$ cat src/rtl/tdc_daq_readout_arbiter_if.sv
// Channel-side streams and RTLink-side config/output bus of the TDC readout arbiter.
// slave = arbiter side, master = the driving environment.
interface tdc_daq_readout_arbiter_if #(
  parameter int NCH = 4,
  parameter int CHW = 2,
  parameter int DW  = 26
);
  logic [NCH-1:0]    ch_valid_i;
  logic [NCH*DW-1:0] ch_data_i;
  logic [NCH-1:0]    ch_last_i;
  logic [NCH-1:0]    ch_ready_o;
  logic              rtlink_stb_i;
  logic [1:0]        rtlink_adr_i;
  logic [15:0]       rtlink_data_i;
  logic              rtlink_stb_o;
  logic [DW+CHW:0]   rtlink_data_o;
  logic              timeout_o;

  modport slave (
    input  ch_valid_i, ch_data_i, ch_last_i,
    input  rtlink_stb_i, rtlink_adr_i, rtlink_data_i,
    output ch_ready_o, rtlink_stb_o, rtlink_data_o, timeout_o
  );

  modport master (
    output ch_valid_i, ch_data_i, ch_last_i,
    output rtlink_stb_i, rtlink_adr_i, rtlink_data_i,
    input  ch_ready_o, rtlink_stb_o, rtlink_data_o, timeout_o
  );
endinterface

$ cat src/rtl/tdc_daq_readout_arbiter.sv
// Packet-granular round-robin merge of per-channel TDC readout streams into one
// RTLink input stream, with channel enable mask and stalled-packet timeout abort.
module tdc_daq_readout_arbiter #(
  parameter int NCH = 4,
  parameter int CHW = 2,
  parameter int DW  = 26,
  parameter int TW  = 16
) (
  input logic                     rio_phy_clk,
  input logic                     rio_phy_rst,
  tdc_daq_readout_arbiter_if.slave bus
);

  typedef enum logic {IDLE, BURST} state_t;

  state_t          state;
  logic [CHW-1:0]  grant, last_grant, pick;
  logic            found;
  logic [NCH-1:0]  mask, req;
  logic [TW-1:0]   tmo, idle_cnt, idle_nxt;
  logic            stb, tmo_pulse;
  logic [DW+CHW:0] dout;
  logic            accept, sel_last;
  logic [DW-1:0]   sel_data;

  assign req      = bus.ch_valid_i & mask;
  assign sel_data = bus.ch_data_i[grant*DW +: DW];
  assign sel_last = bus.ch_last_i[grant];
  assign accept   = (state == BURST) && bus.ch_valid_i[grant];
  assign idle_nxt = (idle_cnt == '1) ? idle_cnt : idle_cnt + 1'b1;

  assign bus.ch_ready_o    = (state == BURST) ? (NCH'(1) << grant) : '0;
  assign bus.rtlink_stb_o  = stb;
  assign bus.rtlink_data_o = dout;
  assign bus.timeout_o     = tmo_pulse;

  // First requester strictly after last_grant, wrapping, so each channel
  // waits at most NCH-1 packets.
  always_comb begin
    pick  = '0;
    found = 1'b0;
    for (int i = 1; i <= NCH; i++) begin
      if (!found && req[CHW'((int'(last_grant) + i) % NCH)]) begin
        pick  = CHW'((int'(last_grant) + i) % NCH);
        found = 1'b1;
      end
    end
  end

  always_ff @(posedge rio_phy_clk) begin
    if (rio_phy_rst) begin
      state      <= IDLE;
      grant      <= '0;
      last_grant <= CHW'(NCH - 1);
      mask       <= '1;
      tmo        <= '0;
      idle_cnt   <= '0;
      stb        <= 1'b0;
      tmo_pulse  <= 1'b0;
      dout       <= '0;
    end else begin
      stb       <= 1'b0;
      tmo_pulse <= 1'b0;

      if (bus.rtlink_stb_i) begin
        case (bus.rtlink_adr_i)
          2'd0:    mask <= bus.rtlink_data_i[NCH-1:0];
          2'd1:    tmo  <= bus.rtlink_data_i[TW-1:0];
          default: ;
        endcase
      end

      case (state)
        IDLE: begin
          idle_cnt <= '0;
          if (found) begin
            grant      <= pick;
            last_grant <= pick;
            state      <= BURST;
          end
        end
        BURST: begin
          if (accept) begin
            stb      <= 1'b1;
            dout     <= {grant, sel_last, sel_data};
            idle_cnt <= '0;
            if (sel_last) state <= IDLE;
          end else begin
            idle_cnt <= idle_nxt;
            // >= keeps the abort firing if tmo is lowered below a running count
            if (tmo != '0 && idle_nxt >= tmo) begin
              stb       <= 1'b1;
              tmo_pulse <= 1'b1;
              dout      <= {grant, 1'b1, {DW{1'b1}}};
              state     <= IDLE;
            end
          end
        end
        default: state <= IDLE;
      endcase
    end
  end

endmodule

$ cat src/flat_wrapper.sv
// flat-port wrapper written by rule: the top's interface ports become plain ports
module tdc_daq_readout_arbiter_flat 
#(
  parameter int NCH = 4,
  parameter int CHW = 2,
  parameter int DW  = 26,
  parameter int TW  = 16
)
  (rio_phy_clk, rio_phy_rst, bus_ch_valid_i, bus_ch_data_i, bus_ch_last_i, bus_rtlink_stb_i, bus_rtlink_adr_i, bus_rtlink_data_i, bus_ch_ready_o, bus_rtlink_stb_o, bus_rtlink_data_o, bus_timeout_o);
  tdc_daq_readout_arbiter_if #(.NCH(NCH), .CHW(CHW), .DW(DW)) bus_i ();
  input logic rio_phy_clk;
  input logic rio_phy_rst;
  input wire logic [$bits(bus_i.ch_valid_i)-1:0] bus_ch_valid_i;
  input wire logic [$bits(bus_i.ch_data_i)-1:0] bus_ch_data_i;
  input wire logic [$bits(bus_i.ch_last_i)-1:0] bus_ch_last_i;
  input wire logic [$bits(bus_i.rtlink_stb_i)-1:0] bus_rtlink_stb_i;
  input wire logic [$bits(bus_i.rtlink_adr_i)-1:0] bus_rtlink_adr_i;
  input wire logic [$bits(bus_i.rtlink_data_i)-1:0] bus_rtlink_data_i;
  output wire logic [$bits(bus_i.ch_ready_o)-1:0] bus_ch_ready_o;
  output wire logic [$bits(bus_i.rtlink_stb_o)-1:0] bus_rtlink_stb_o;
  output wire logic [$bits(bus_i.rtlink_data_o)-1:0] bus_rtlink_data_o;
  output wire logic [$bits(bus_i.timeout_o)-1:0] bus_timeout_o;
  assign bus_i.ch_valid_i = bus_ch_valid_i;
  assign bus_i.ch_data_i = bus_ch_data_i;
  assign bus_i.ch_last_i = bus_ch_last_i;
  assign bus_i.rtlink_stb_i = bus_rtlink_stb_i;
  assign bus_i.rtlink_adr_i = bus_rtlink_adr_i;
  assign bus_i.rtlink_data_i = bus_rtlink_data_i;
  assign bus_ch_ready_o = bus_i.ch_ready_o;
  assign bus_rtlink_stb_o = bus_i.rtlink_stb_o;
  assign bus_rtlink_data_o = bus_i.rtlink_data_o;
  assign bus_timeout_o = bus_i.timeout_o;
  tdc_daq_readout_arbiter #(.NCH(NCH), .CHW(CHW), .DW(DW), .TW(TW)) u_core (.rio_phy_clk(rio_phy_clk), .rio_phy_rst(rio_phy_rst), .bus(bus_i));
endmodule
$ cat config.mk
export PLATFORM = asap7
export DESIGN_NAME = tdc_daq_readout_arbiter_flat
export DESIGN_NICKNAME = d
export VERILOG_FILES = /design/src/rtl/tdc_daq_readout_arbiter_if.sv /design/src/rtl/tdc_daq_readout_arbiter.sv /design/src/flat_wrapper.sv
export SDC_FILE = /design/constraint.sdc
export NUM_CORES = 1
export LEC_CHECK = 0
export BUFFER_PORTS_ARGS = -buffer_cell BUFx2_ASAP7_75t_R
export CAP_MARGIN = 20
export CORE_AREA = 1 1 15.4 15.6
export CORNER = TC
export CTS_CLUSTER_DIAMETER = 40
export DETAILED_ROUTE_END_ITERATION = 10
export DIE_AREA = 0 0 16.4 16.6
export PLACE_DENSITY = 0.62
export SYNTH_ARGS = -nofsm -noshare
export SYNTH_HDL_FRONTEND = slang
export SYNTH_SLANG_ARGS = --single-unit
$ cat constraint.sdc
# times in ps, capacitances in fF
create_clock -name rio_phy_clk -period 400 [get_ports rio_phy_clk]
set_input_delay 20 -clock rio_phy_clk [delete_from_list [all_inputs] [get_ports rio_phy_clk]]
set_output_delay 20 -clock rio_phy_clk [all_outputs]
set_load 5 [all_outputs]
$ cat asap7_excerpts/config.mk
# Excerpt of asap7/config.mk
# The design's config.mk overrides what is set with ?=.
export DONT_USE_CELLS          = *x1p*_ASAP7* *xp*_ASAP7*
export DONT_USE_CELLS          += SDF* ICG*
export PLACE_DENSITY ?= 0.60
export MIN_ROUTING_LAYER       ?= M2
export MIN_CLK_ROUTING_LAYER   ?= M4
export MAX_ROUTING_LAYER       ?= M7
$ cat asap7_excerpts/tech.lef
# Excerpt of asap7/lef/asap7_tech_1x_201209.lef
LAYER M1
  TYPE ROUTING ;
  DIRECTION VERTICAL ;
  PITCH 0.036 ;
  WIDTH 0.018 ;
END M1
LAYER M2
  TYPE ROUTING ;
  DIRECTION HORIZONTAL ;
  WIDTH 0.018 ;
  PITCH 0.045 0.036 ;
END M2
LAYER M3
  TYPE ROUTING ;
  DIRECTION VERTICAL ;
  PITCH 0.036 ;
  WIDTH 0.018 ;
END M3
LAYER M4
  TYPE ROUTING ;
  DIRECTION HORIZONTAL ;
  PITCH 0.048 ;
  WIDTH 0.024 ;
END M4
LAYER M5
  TYPE ROUTING ;
  DIRECTION VERTICAL ;
  PITCH 0.048 ;
  WIDTH 0.024 ;
END M5
LAYER M6
  TYPE ROUTING ;
  DIRECTION HORIZONTAL ;
  PITCH 0.064 ;
  WIDTH 0.032 ;
END M6
LAYER M7
  TYPE ROUTING ;
  DIRECTION VERTICAL ;
  PITCH 0.064 ;
  WIDTH 0.032 ;
  TYPE ROUTING ;
  DIRECTION VERTICAL ;
END M7
# Excerpt of asap7/lef/asap7sc7p5t_28_R_1x_220121a.lef
SITE asap7sc7p5t
  CLASS CORE ;
  SIZE 0.054 BY 0.270 ;
END asap7sc7p5t
$ cat asap7_excerpts/setRC.tcl
# Excerpt of asap7/setRC.tcl
# Resistance in kohm and capacitance in fF, per um of wire. Final timing uses extracted values instead.
set_layer_rc -layer M2 -resistance 4.62311E-02 -capacitance 1.84542E-01
set_layer_rc -layer M3 -resistance 3.63251E-02 -capacitance 1.53955E-01
set_layer_rc -layer M4 -resistance 2.03083E-02 -capacitance 1.89434E-01
set_layer_rc -layer M5 -resistance 1.93005E-02 -capacitance 1.71593E-01
set_layer_rc -layer M6 -resistance 1.18619E-02 -capacitance 1.76146E-01
set_layer_rc -layer M7 -resistance 1.25311E-02 -capacitance 1.47030E-01
set_wire_rc -signal -resistance 3.23151E-02 -capacitance 1.73323E-01
set_wire_rc -clock -resistance 5.13971E-02 -capacitance 1.44549E-01
$ cat asap7_excerpts/cells.lib
/* An excerpt, not the whole library; the values are those that the flow read. Cells: for some kinds
   of gate, the type with the most instances after synthesis of run 1. It also covers part of the
   worst setup path after synthesis of run 1. Delay tables are given for some arcs of that path, cut
   to the rows and columns near its slews and loads. Where several tables fit an arc's edges, the
   slowest sets its delay; tables that set no delay on this path are left out. Further tables are
   examples, with their first few index points only. Units and nominal conditions, the same in each
   file, are given once. Other cells, attributes and tables are omitted. */
/* asap7/lib/NLDM/asap7sc7p5t_INVBUF_RVT_TT_nldm_220122.lib.gz */
library (asap7sc7p5t_INVBUF_RVT_TT_nldm_211120) {
  delay_model : table_lookup;
  capacitive_load_unit (1,ff);
  leakage_power_unit : "1pW";
  time_unit : "1ps";
  voltage_unit : "1V";
  nom_temperature : 25;
  nom_voltage : 0.7;
  operating_conditions (PVT_0P7V_25C) {
    process : 1;
    temperature : 25;
    voltage : 0.7;
  }
  lu_table_template (delay_template_7x7_x1) {
    variable_1 : input_net_transition;
    variable_2 : total_output_net_capacitance;
  }
  cell (BUFx6f_ASAP7_75t_R) {
    area : 0.1458;
    pin (Y) {
      direction : output;
      function : "A";
      timing () {
        related_pin : "A";
        timing_sense : positive_unate;
        timing_type : combinational;
        cell_fall (delay_template_7x7_x1) {
          index_1 ("10, 20, 40");
          index_2 ("2.88, 5.76, 11.52");
          values ( \
            "17.6858, 19.9362, 23.7036", \
            "21.2604, 23.4789, 27.2467", \
            "27.2737, 29.6023, 33.501" \
          );
        }
      }
    }
    pin (A) {
      direction : input;
      capacitance : 1.20287;
    }
  }
  cell (INVx1_ASAP7_75t_R) {
    area : 0.04374;
    leakage_power () {
      value : 51.1588;
    }
    pin (Y) {
      direction : output;
      function : "!A";
    }
    pin (A) {
      direction : input;
      capacitance : 0.619928;
    }
  }
}
/* asap7/lib/NLDM/asap7sc7p5t_OA_RVT_TT_nldm_211120.lib.gz */
library (asap7sc7p5t_OA_RVT_TT_nldm_211120) {
  lu_table_template (delay_template_7x7_x1) {
    variable_1 : input_net_transition;
    variable_2 : total_output_net_capacitance;
  }
  cell (OA211x2_ASAP7_75t_R) {
    area : 0.11664;
    leakage_power () {
      value : 158.446;
    }
    pin (Y) {
      direction : output;
      function : "(A1 * B * C) + (A2 * B * C)";
    }
    pin (A1) {
      direction : input;
      capacitance : 0.488092;
    }
    pin (A2) {
      direction : input;
      capacitance : 0.516908;
    }
    pin (B) {
      direction : input;
      capacitance : 0.393812;
    }
    pin (C) {
      direction : input;
      capacitance : 0.404454;
    }
  }
  cell (OA221x2_ASAP7_75t_R) {
    area : 0.23328;
    pin (Y) {
      direction : output;
      function : "(A1 * B1 * C) + (A1 * B2 * C) + (A2 * B1 * C) + (A2 * B2 * C)";
      timing () {
        related_pin : "A2";
        timing_sense : positive_unate;
        timing_type : combinational;
        when : "(!A1 * B1 * B2 * C)";
        cell_fall (delay_template_7x7_x1) {
          index_1 ("10, 20, 40");
          index_2 ("1.44, 2.88");
          values ( \
            "37.7517, 41.6541", \
            "40.5661, 44.47", \
            "47.2234, 51.0662" \
          );
        }
      }
    }
    pin (A1) {
      direction : input;
      capacitance : 0.866054;
    }
    pin (A2) {
      direction : input;
      capacitance : 0.928107;
    }
    pin (B1) {
      direction : input;
      capacitance : 0.847594;
    }
    pin (B2) {
      direction : input;
      capacitance : 0.912555;
    }
    pin (C) {
      direction : input;
      capacitance : 0.898124;
    }
  }
}
/* asap7/lib/NLDM/asap7sc7p5t_SEQ_RVT_TT_nldm_220123.lib */
library (asap7sc7p5t_SEQ_RVT_TT_nldm_220123) {
  lu_table_template (delay_template_7x7) {
    variable_1 : input_net_transition;
    variable_2 : total_output_net_capacitance;
  }
  power_lut_template (passive_power_template_7x1) {
    variable_1 : input_transition_time;
  }
  cell (DFFHQNx1_ASAP7_75t_R) {
    area : 0.2916;
    leakage_power () {
      value : 229.737;
    }
    pin (QN) {
      direction : output;
      function : "IQN";
      timing () {
        related_pin : "CLK";
        timing_sense : non_unate;
        timing_type : rising_edge;
        cell_fall (delay_template_7x7) {
          index_1 ("5, 10");
          index_2 ("0.72, 1.44");
          values ( \
            "45.3965, 50.6291", \
            "47.1353, 52.3665" \
          );
        }
      }
    }
    pin (CLK) {
      direction : input;
      capacitance : 0.474736;
      internal_power () {
        when : "(!D * !QN)";
        fall_power (passive_power_template_7x1) {
          index_1 ("5, 10, 20");
          values ( \
            "0.573837, 0.570405, 0.564506" \
          );
        }
      }
    }
    pin (D) {
      direction : input;
      capacitance : 0.558822;
    }
    ff (IQN,IQNN) {
      clocked_on : "CLK";
      next_state : "!D";
    }
  }
}
/* asap7/lib/NLDM/asap7sc7p5t_SIMPLE_RVT_TT_nldm_211120.lib.gz */
library (asap7sc7p5t_SIMPLE_RVT_TT_nldm_211120) {
  lu_table_template (delay_template_7x7_x1) {
    variable_1 : input_net_transition;
    variable_2 : total_output_net_capacitance;
  }
  cell (NAND2x1_ASAP7_75t_R) {
    area : 0.08748;
    leakage_power () {
      value : 91.2355;
    }
    pin (Y) {
      direction : output;
      function : "(!A) + (!B)";
    }
    pin (A) {
      direction : input;
      capacitance : 0.990183;
    }
    pin (B) {
      direction : input;
      capacitance : 0.990331;
    }
  }
  cell (NAND2x2_ASAP7_75t_R) {
    area : 0.1458;
    pin (Y) {
      direction : output;
      function : "(!A) + (!B)";
      timing () {
        related_pin : "A";
        timing_sense : negative_unate;
        timing_type : combinational;
        cell_rise (delay_template_7x7_x1) {
          index_1 ("5, 10, 20");
          index_2 ("2.88, 5.76");
          values ( \
            "13.3441, 19.0595", \
            "14.9962, 20.89", \
            "18.69, 24.5359" \
          );
        }
      }
    }
    pin (A) {
      direction : input;
      capacitance : 1.92205;
    }
    pin (B) {
      direction : input;
      capacitance : 2.03952;
    }
  }
  cell (OR4x2_ASAP7_75t_R) {
    area : 0.11664;
    pin (Y) {
      direction : output;
      function : "(A) + (B) + (C) + (D)";
      timing () {
        related_pin : "D";
        timing_sense : positive_unate;
        timing_type : combinational;
        cell_fall (delay_template_7x7_x1) {
          index_1 ("10, 20, 40");
          index_2 ("2.88, 5.76, 11.52");
          values ( \
            "51.2015, 58.6112, 70.5957", \
            "53.0483, 60.4721, 72.4576", \
            "56.423, 63.8221, 75.8434" \
          );
        }
      }
    }
    pin (A) {
      direction : input;
      capacitance : 0.594252;
    }
    pin (B) {
      direction : input;
      capacitance : 0.551577;
    }
    pin (C) {
      direction : input;
      capacitance : 0.548324;
    }
    pin (D) {
      direction : input;
      capacitance : 0.565738;
    }
  }
}
Word-level counts from Yosys, hierarchy flattened
Index checks and enable logic that the tools add are counted.
- bits in writable memories: 0
- ROM bits: 0
- memories: 0
- bits in registers: 72
- latch bits: 0
- input bits: 133
- output and inout port bits: 35
- word-level logic and storage cells: 81
- mux-type cells: 37
- divide/modulo/power cells: 0
- $mul: 1
- add/subtract/negate cells: 5
- shift operators: 2
- $lt $le $gt $ge: 6
- reductions and logical operators: 17
- bitwise operators: 2
- equality and inequality tests: 2
- operator list (cell ; number):
    $shiftx 104x8->26 ; 1
    $mux 29 ; 2
    $mux 16 ; 2
    $pmux 16 s2 ; 1
    $mux 1 ; 20
    $add 16x1->16 const B ; 1
    $eq 16x16->1 const B ; 1
    $ge 16x16->1 ; 1
    $lt 2x4->1 const B ; 4
    $reduce_bool 16->1 ; 1
    $bmux 1 s2 ; 6
    $mux 2 ; 4
    $reduce_and 2->1 ; 4
    $mul 2x4->6 const B ; 1
    $logic_and 1x1->1 ; 5
    $add 2x1->2 const B ; 2
    $add 2x2->2 const B ; 2
    $and 4x4->4 ; 1
    $mux 4 ; 1
    $shl 1x2->4 const A ; 1
    $logic_not 1->1 ; 3
    $lt 2x3->1 const B ; 1
    $reduce_or 3->1 ; 1
    $eq 2x1->1 const B ; 1
    other kinds (5) ; 5

Depth between registers and ports, before layout
Gate-level depths: netlist of run 1.
- depth after elaboration: 16
- depth in mapped cells: 12
- depth with buffers taken out: 9

Worst setup path before layout of run 1
OpenSTA, ideal clock, no wires.
- path kind: register to register
- start: reg u_core.idle_cnt[7]
- end: reg u_core.dout[28] (netlist: u_core.bus.rtlink_data_o[28])
- setup time: 20.2 ps
- arrival: 412.0 ps
- cell stages (with the launch flop): 12
- required time: 379.8 ps
- period minus slack after synthesis: 432.2 ps
- slack: -32.2 ps
- cell sequence: DFFHQNx1 > BUFx6f > OR4x2 > OR2x2 > OR4x1 > XOR2x2 > OA221x2 > OA211x2 > AO211x2 > NAND2x2 > BUFx6f > OA211x2
- cells in the longest elaborated chain, start to end: 6
- elaborated cells on any way between the ends: 7
- ends and longest elaborated chain (what ; line ; source):
    start, declared ; tdc_daq_readout_arbiter.sv:20 ; logic [TW-1:0] tmo, idle_cnt, idle_nxt;
    start signal, assigned ; tdc_daq_readout_arbiter.sv:89 ; idle_cnt <= idle_nxt;
    $add 16x1->16 / $eq 16x16->1 (equally long branches) ; tdc_daq_readout_arbiter.sv:30 ; assign idle_nxt = (idle_cnt == '1) ? idle_cnt : idle_cnt + 1'b1;
    $mux 16 (*) ; tdc_daq_readout_arbiter.sv:30 ;
    $ge 16x16->1 (*) ; tdc_daq_readout_arbiter.sv:91 ; if (tmo != '0 && idle_nxt >= tmo) begin
    $logic_and 1x1->1 (*) ; tdc_daq_readout_arbiter.sv:91 ;
    $reduce_bool 2->1 (no source line) (*) ; n/a ;
    $reduce_and 2->1 (no source line) (*) ; n/a ;
    end signal, assigned ; tdc_daq_readout_arbiter.sv:85 ; dout <= {grant, sel_last, sel_data};
    end signal, assigned ; tdc_daq_readout_arbiter.sv:94 ; dout <= {grant, 1'b1, {DW{1'b1}}};
    end, declared ; tdc_daq_readout_arbiter.sv:22 ; logic [DW+CHW:0] dout;
Every way passes the cells marked *; elsewhere a longest branch is shown, timed or not.
A chain may end at the register's enable or synchronous reset.

Final worst setup path of run 1
- start: reg u_core.idle_cnt[3]
- end: reg u_core.dout[6] (netlist: u_core.bus.rtlink_data_o[6])
Same word-level chain as after synthesis.

Use of the excerpt's cells after synthesis of run 1
- cells by type (cell ; number ; area of all instances (µm²)):
    INVx1 ; 83 ; 3.630
    DFFHQNx1 ; 72 ; 20.995
    NAND2x1 ; 57 ; 4.986
    OA211x2 ; 56 ; 6.532
    BUFx6f ; 6 ; 0.875
    OA221x2 ; 2 ; 0.467
    NAND2x2 ; 1 ; 0.146
    OR4x2 ; 1 ; 0.117
    other types (33) ; 298 ; 33.651
    total ; 576 ; 71.398

Worst setup path after synthesis of run 1, arc by arc
OpenSTA, ideal clock, no wires.
- path kind: register to register
- clock arrival at the launching flip-flop: 0.0 ps
- arc by arc (cell ; pins ; transitions ; input transition (ps) ; output load (fF) ; cell delay (ps)):
    DFFHQNx1 ; CLK->QN ; rise->fall ; 0.0 ; 1.20 ; 47.2
    BUFx6f ; A->Y ; fall->fall ; 22.9 ; 5.41 ; 24.1
    OR4x2 ; D->Y ; fall->fall ; 11.1 ; 4.17 ; 54.7
    OR2x2 ; B->Y ; fall->fall ; 27.1 ; 3.71 ; 34.5
    OR4x1 ; D->Y ; fall->fall ; 19.0 ; 2.03 ; 46.1
    XOR2x2 ; B->Y ; fall->fall ; 23.3 ; 2.79 ; 34.5
    OA221x2 ; A2->Y ; fall->fall ; 16.7 ; 0.49 ; 37.1
    OA211x2 ; A1->Y ; fall->fall ; 10.5 ; 1.39 ; 32.9
    AO211x2 ; B->Y ; fall->fall ; 15.4 ; 3.48 ; 31.0
    NAND2x2 ; A->Y ; fall->rise ; 17.5 ; 3.61 ; 19.2
    BUFx6f ; A->Y ; rise->rise ; 23.9 ; 7.65 ; 24.5
    OA211x2 ; A2->Y ; rise->rise ; 15.8 ; 0.56 ; 26.2
- arrival: 412.0 ps
- required time: 379.8 ps
- slack: -32.2 ps

==> flow_summary.json, run 1 <==
{
  "cp_num_cells": 12,
  "post-route-drc-count": 0,
  "hpwl_mm": 1.40,
  "cts_buffers": 9,
  "vias": 6294,
  "wire_length_of_the_first_global_routing_pass_mm": 2.95,
  "avgViaCountPerCell": 6.65,
  "worst_clock_skew_on_the_final_layout_ps": 4.87,
  "grt_start_max_net_pins": 87,
  "path_max_fanout": 8,
  "placed_cell_area_sq_um": 88.0,
  "initial_utilization": 0.347,
  "critical_path.max_stage_delay_ps": 57,
  "total_length_of_routed_m3_wires_um": 904,
  "number_of_top_level_pins": 168,
  "synth_xor_area_frac": 0.0339,
  "final_routed_wirelength_mm": 1.87,
  "worst_path_max_delay_cell": "DFFHQNx1_ASAP7_75t_R",
  "clk_root_buffer_cell": "BUFx4_ASAP7_75t_R",
  "drt_pass1_iterations": 4,
  "ys_seq_elements": 72,
  "slew_violations": 0,
  "cts.sinks": 72,
  "ys_seq_area_frac": 0.294,
  "die_width_um": 16.4,
  "synth_async_sr_flop_share": 0,
  "power.leakage_nw": 90.8,
  "power_density_mw_per_mm2": 7550,
  "critical_path.n_buffers_inverters": 3,
  "largest_family_of_logic_cells_by_synthesized_area": "compound AO/OA/AOI/OAI gates",
  "period_share": 1.06,
  "worst_slack_ps": -23.7,
  "port_buffers": 167,
  "required_time_of_the_critical_path_ps": 448,
  "yosysWarnings": 1,
  "ant_nets": 0,
  "cts_tree": "built",
  "synthAdderAreaFrac": 0.00368,
  "timing.hold.worst_path_depth": 5,
  "net_count_of_the_finished_layout": 968,
  "yosys.cell_types.count": 41,
  "floorplan_die_area_sq_um": 272,
  "worst_slew_pin_tran_ps": 191,
  "post_synth_and_or_nand_nor_area_fraction": 0.215,
  "diodes": 0,
  "crit_type": "reg2reg",
  "detailroute.wirelength.m4_um": 197,
  "maxClockFrequency_mhz": 2360,
  "grt_use_total": 0.0839,
  "setup_tns_ps": -635,
  "syn_area_sq_um": 71.4,
  "max_slew_margin": 0.403,
  "capturing_element_type_of_the_critical_path": "flip-flop",
  "total_power_consumption_of_the_routed_design_mw": 0.727,
  "crit_arrival_ps": 472,
  "fp-row-count": 53,
  "first_global_vias": 6182,
  "post_route_cells_drive_above_1_share": 0.546,
  "finalHoldViolCount": 0,
  "globalRouteOverflowTotal": 0,
  "place.gp.congestion": 0.590,
  "synth_fp_nets": 709,
  "wl_m2_um": 646,
  "syn_to_final_growth_pct": 34.9,
  "grt_setup_unrepaired": "true",
  "timing.hold.worst.class": "in2reg",
  "first_iter_violations": 123,
  "worst_path_dominant_cell_family": "simple AND/OR/NAND/NOR gates",
  "ctsHtreeMaxLevel": 3,
  "synthesized_area_fraction_occupied_by_ao_oa_aoi_and_oai_cells": 0.356,
  "layout_min_cycle_time_ps": 424,
  "maxCapViolations": 0,
  "synth.avg_cell_area_sq_um": 0.124,
  "place.detailed.instances": 856,
  "synthFlopType": "DFFHQNx1_ASAP7_75t_R",
  "dieHeight_um": 16.6,
  "rr_worst_depth": 12,
  "top_signal_layer_used": "M7",
  "cts_buffer_depth": 2,
  "worst_setup_hold_path_clk_slew_ps": 26,
  "route.detailed.wl_per_inst_um": 1.98,
  "setup_viol": 30,
  "worst_setup_path_start_kind": "flip-flop",
  "peak_ir_drop_on_the_vdd_network_uv": 2260,
  "violations": "setup timing",
  "design_area_sq_um": 96.3,
  "outcome": "finished with violations",
  "syn-instance-count": 576,
  "worstSkewPairLatency_ps": 65,
  "cp_cell_sequence": "OR4x1 -> BUFx3 -> BUFx6f -> NOR3x2 -> AOI21x1 -> XOR2x2 -> AND5x2 -> AND5x2 -> AO211x2 -> NAND2x2 -> BUFx6f -> AOI221x1",
  "cell_count_final_fillers_out": 946,
  "coreArea_sq_um": 206,
  "fin_util": 0.469
}
layout by cell type (no fill, tap or decap), types with 6 or more instances in the layout:
master / n
BUFx2_ASAP7_75t_R: 225
INVx1_ASAP7_75t_R: 82
DFFHQNx1_ASAP7_75t_R: 71
NAND2x1_ASAP7_75t_R: 57
OA211x2_ASAP7_75t_R: 56
BUFx3_ASAP7_75t_R: 52
AO21x1_ASAP7_75t_R: 46
OAI21x1_ASAP7_75t_R: 36
OR2x2_ASAP7_75t_R: 36
AOI221x1_ASAP7_75t_R: 27
AND2x2_ASAP7_75t_R: 15
OR3x1_ASAP7_75t_R: 11
OA21x2_ASAP7_75t_R: 11
XOR2x2_ASAP7_75t_R: 10
BUFx6f_ASAP7_75t_R: 10
BUFx4_ASAP7_75t_R: 9
AND3x1_ASAP7_75t_R: 8
NOR2x1_ASAP7_75t_R: 7
AOI21x1_ASAP7_75t_R: 6
flip-flops by register name, summed over array words and instances, names as in the netlist:
signal	count
u_core.last_grant	2
u_core.idle_cnt	16
u_core.tmo	16
u_core.mask	4
u_core.bus.rtlink_data_o	29
u_core.bus.timeout_o	1
u_core.grant	2
u_core.state	1
u_core.bus.rtlink_stb_o	1
metrics by stage:
stage,hold slack [ps],setup slack (ps)
floorplan,39.4,-27.7
global placement,55.8,-20.7
detailed placement,56.0,-23.6
CTS,0.0529,-25.4
global route,9.25,-34.9
finish,12.4,-23.7
cell families (layout without fill, tap and decap cells):
logic type,after synthesis,count (layout)
AO/OA/AOI/OAI,201,201
XOR/XNOR,15,15
adder cells (fa/ha/maj),2,2
buffers and inverters,123,387
flip-flops,72,72
AND/OR/NAND/NOR,163,163
final timing paths:
path                                                                start                                         to  slack, ps
worst max-delay path                        u_core.idle_cnt[3]$_SDFF_PP0_   u_core.bus.rtlink_data_o[6]$_SDFFE_PP0P_        -24
worst min-delay path                                    bus_ch_data_i[83]   u_core.bus.rtlink_data_o[5]$_SDFFE_PP0P_         12
worst max register to register              u_core.idle_cnt[3]$_SDFF_PP0_   u_core.bus.rtlink_data_o[6]$_SDFFE_PP0P_        -24
worst min register to register  u_core.bus.rtlink_data_o[26]$_SDFFE_PP0P_  u_core.bus.rtlink_data_o[26]$_SDFFE_PP0P_         60
Yosys cell counts (all sizes together) (8+ instances only):
library cell | n | area share
AND2 | 17 | 0.021
AND3 | 8 | 0.0098
AO21 | 46 | 0.056
AOI221 | 27 | 0.077
BUF | 40 | 0.047
DFFHQN | 72 | 0.29
INV | 83 | 0.051
NAND2 | 58 | 0.072
NOR2 | 9 | 0.012
OA21 | 11 | 0.016
OA211 | 56 | 0.091
OAI21 | 36 | 0.059
OR2 | 37 | 0.045
OR3 | 11 | 0.013
XOR2 | 11 | 0.025
layer usage:
layer | GRT usage | vias to the layer above
M4 | 0.0382 | 121
M7 | 0 | -
M1 | - | 2535
M5 | 0.0417 | 2
M2 | 0.167 | 3257
M6 | 0 | 2
M3 | 0.165 | 377
area by class of cell:
cell class | instances | area, sq um
Clock inverter | 4 | 0.379
Tap cell | 106 | 3.09
Timing Repair Buffer | 288 | 22.5
Clock buffer | 12 | 1.68
Multi-Input combinational cell | 381 | 44.0
Sequential cell | 72 | 21.0
Inverter | 83 | 3.65
Fill cell | 1016 | 109
repair_timing:
action / CTS / global route
setup buffers: 4 / 10
hold endpoints to repair: 45 / 14
endpoints found under the setup margin: 31 / 31
gates resized for setup: 8 / 4
hold buffers: 44 / 14
cloned: 2 / 0
pin swaps: 11 / 9
worst register-to-register path: cells and delay by family (launching register included):
kind	cells	stage delay (ps)
AND/OR/NAND/NOR	5	162
buffers and inverters	3	79
AO/OA/AOI/OAI	3	71
flip-flops	1	57
XOR/XNOR	1	39
power breakdown:
group          internal [mW]  switching [mW]  leakage, nW  total [mW]
combinational          0.133           0.153         72.0       0.286
sequential             0.251          0.0201         16.1       0.271
clock                 0.0859          0.0840         2.69       0.170
total                  0.470           0.257         90.8       0.727
Note: power is estimated with default switching activity, not from simulation.
==> inputs of run 2 (changes only) <==
Settings changed: BUFFER_PORTS_ARGS -buffer_cell BUFx2_ASAP7_75t_R to -buffer_cell BUFx3_ASAP7_75t_R.
==> run 2 against run 1 <==
The flow still finishes with violations (setup timing). Flip-flop and latch count did not move. Total power rose by 5.8%. Register-to-register slack barely moved. Critical path depth fell by 2. Wire length rose by 1.2%. Combinational power rose by 6%. First-iteration DRC count fell by 33%. Utilization rose by 1.3 points. Largest power group unchanged. Critical path type unchanged. Sequential power barely moved. Via count fell by 0.70%. Maximum frequency barely moved. Hold slack got worse by 8.3 ps.
==> flow_summary.json, run 2 (synthesis gave the netlist of run 1 again) <==
{
  "syn_to_final_growth_pct": 38.7,
  "max_slew_margin": 0.535,
  "wl_m2_um": 658,
  "required_time_of_the_critical_path_ps": 448,
  "maxCapViolations": 0,
  "port_buffers": 167,
  "timing.hold.worst_path_depth": 2,
  "power.leakage_nw": 96.6,
  "capturing_element_type_of_the_critical_path": "flip-flop",
  "worst_setup_path_start_kind": "flip-flop",
  "power_density_mw_per_mm2": 7770,
  "m4_resource_use_gr": 0.0406,
  "worst_clock_skew_on_the_final_layout_ps": 5.83,
  "globalRouteOverflowTotal": 0,
  "clk_root_buffer_cell": "BUFx4_ASAP7_75t_R",
  "fin_util": 0.482,
  "total_length_of_routed_m3_wires_um": 919,
  "worst_slew_pin_tran_ps": 149,
  "crit_type": "reg2reg",
  "peak_ir_drop_on_the_vdd_network_uv": 2080,
  "route.detailed.wl_per_inst_um": 2.00,
  "number_of_top_level_pins": 168,
  "highest_count_cells_in_the_layout_ignoring_fill_and_taps": "218 x BUFx3_ASAP7_75t_R, 82 x INVx1_ASAP7_75t_R, 71 x DFFHQNx1_ASAP7_75t_R, 60 x BUFx2_ASAP7_75t_R, 57 x NAND2x1_ASAP7_75t_R",
  "maxClockFrequency_mhz": 2360,
  "final_routed_wirelength_mm": 1.89,
  "place.gp.congestion": 0.595,
  "detailroute.wirelength.m4_um": 189,
  "grtUsagem2": 0.165,
  "worstSkewPairLatency_ps": 66,
  "cts_tree": "built",
  "global_route.usage.m3": 0.171,
  "post_route_worst_hold_slack_ps": 4.18,
  "worst_setup_hold_path_clk_slew_ps": 27,
  "fp-row-count": 53,
  "final_common_cell": "BUFx3_ASAP7_75t_R",
  "die_width_um": 16.4,
  "first_iter_violations": 83,
  "crit_arrival_ps": 471,
  "cts_buffer_depth": 2,
  "setup_viol": 30,
  "cell_count_final_fillers_out": 946,
  "hpwl_mm": 1.46,
  "cts_buffers": 9,
  "coreArea_sq_um": 206,
  "initial_utilization": 0.347,
  "setup_tns_ps": -605,
  "critical_path.max_stage_delay_ps": 57,
  "ctsHtreeMaxLevel": 3,
  "cp_cell_sequence": "OR4x1 -> OR2x2 -> OR4x1 -> XOR2x2 -> XOR2x2 -> AND5x2 -> AO211x2 -> NAND2x2 -> BUFx6f -> AOI221x1",
  "post-route-drc-count": 0,
  "violations": "setup timing",
  "first_global_vias": 6228,
  "grt_most_used_layer": "M3",
  "post_route_cells_drive_above_1_share": 0.545,
  "rr_worst_depth": 10,
  "cts.sinks": 72,
  "wire_length_of_the_first_global_routing_pass_mm": 2.97,
  "outcome": "finished with violations",
  "timing.hold.worst.class": "in2reg",
  "finalHoldViolCount": 0,
  "slew_violations": 0,
  "vias": 6250,
  "grt_start_max_net_pins": 55,
  "diodes": 0,
  "path_max_fanout": 8,
  "dieHeight_um": 16.6,
  "drt_pass1_iterations": 4,
  "worst_path_max_delay_cell": "DFFHQNx1_ASAP7_75t_R",
  "flip_flop_count_of_the_largest_register_after_layout": 29,
  "ant_nets": 0,
  "place_ws_ps": -25.2,
  "floorplan_die_area_sq_um": 272,
  "grt_use_total": 0.0850,
  "grt_setup_unrepaired": "true",
  "layout_min_cycle_time_ps": 424,
  "place.detailed.instances": 860,
  "avgViaCountPerCell": 6.61,
  "net_count_of_the_finished_layout": 968,
  "worst_slack_ps": -23.7,
  "period_share": 1.06
}
## run 2: what timing repair did
action                                 in CTS  in global routing
hold buffers                               57                  3
setup endpoints to repair                  31                 31
gates cloned                                2                  0
gates resized for setup                     6                  2
endpoints found under the hold margin      47                  3
setup buffers                               5                  3
pin swaps                                  14                  7
## run 2: area by class of cell
cell class	count	area [sq um]
timing repair buffer	288	24.8
clock buffer	12	2.00
sequential	72	21.0
fill	1032	106
multi-input combinational	381	43.6
tap	106	3.09
inverter	83	3.65
clock inverter	4	0.831
## run 2: final timing paths
kind                                             start                                   endpoint  slack (ps)
max                      u_core.idle_cnt[3]$_SDFF_PP0_   u_core.bus.rtlink_data_o[2]$_SDFFE_PP0P_         -24
min                                        rio_phy_rst  u_core.bus.rtlink_data_o[26]$_SDFFE_PP0P_           4
max reg2reg              u_core.idle_cnt[3]$_SDFF_PP0_   u_core.bus.rtlink_data_o[2]$_SDFFE_PP0P_         -24
min reg2reg  u_core.bus.rtlink_data_o[26]$_SDFFE_PP0P_  u_core.bus.rtlink_data_o[26]$_SDFFE_PP0P_          59
## run 2: power breakdown
part           total [mW]  internal (mW)  switching [mW]  leakage [nW]
logic               0.303          0.148           0.155          77.2
registers           0.271          0.251          0.0200          16.1
clock network       0.195          0.107          0.0884          3.33
total               0.769          0.506           0.263          96.6
## run 2: metal layers
metal	up-vias	part of all wire
M4	119	0.10
M3	331	0.49
M1	2537	-
M6	2	0
M7	-	0.0021
M2	3257	0.35
M5	4	0.064
## run 2: worst max-delay path, delay by kind of cell, from the launching register on
kind | cells | cell delay (ps)
compound gates | 2 | 51
xor+xnor | 2 | 72
buf+inv | 1 | 28
flops | 1 | 57
simple gates | 5 | 194
## run 2: through the flow
step | power [mW] | area [sq um]
final | 0.769 | 99.1
after global routing | 0.794 | 99.1
after CTS | 0.771 | 98.5
after detailed placement | 0.569 | 90.7
after global placement | 0.566 | 90.7
after floorplan | 0.486 | 71.6
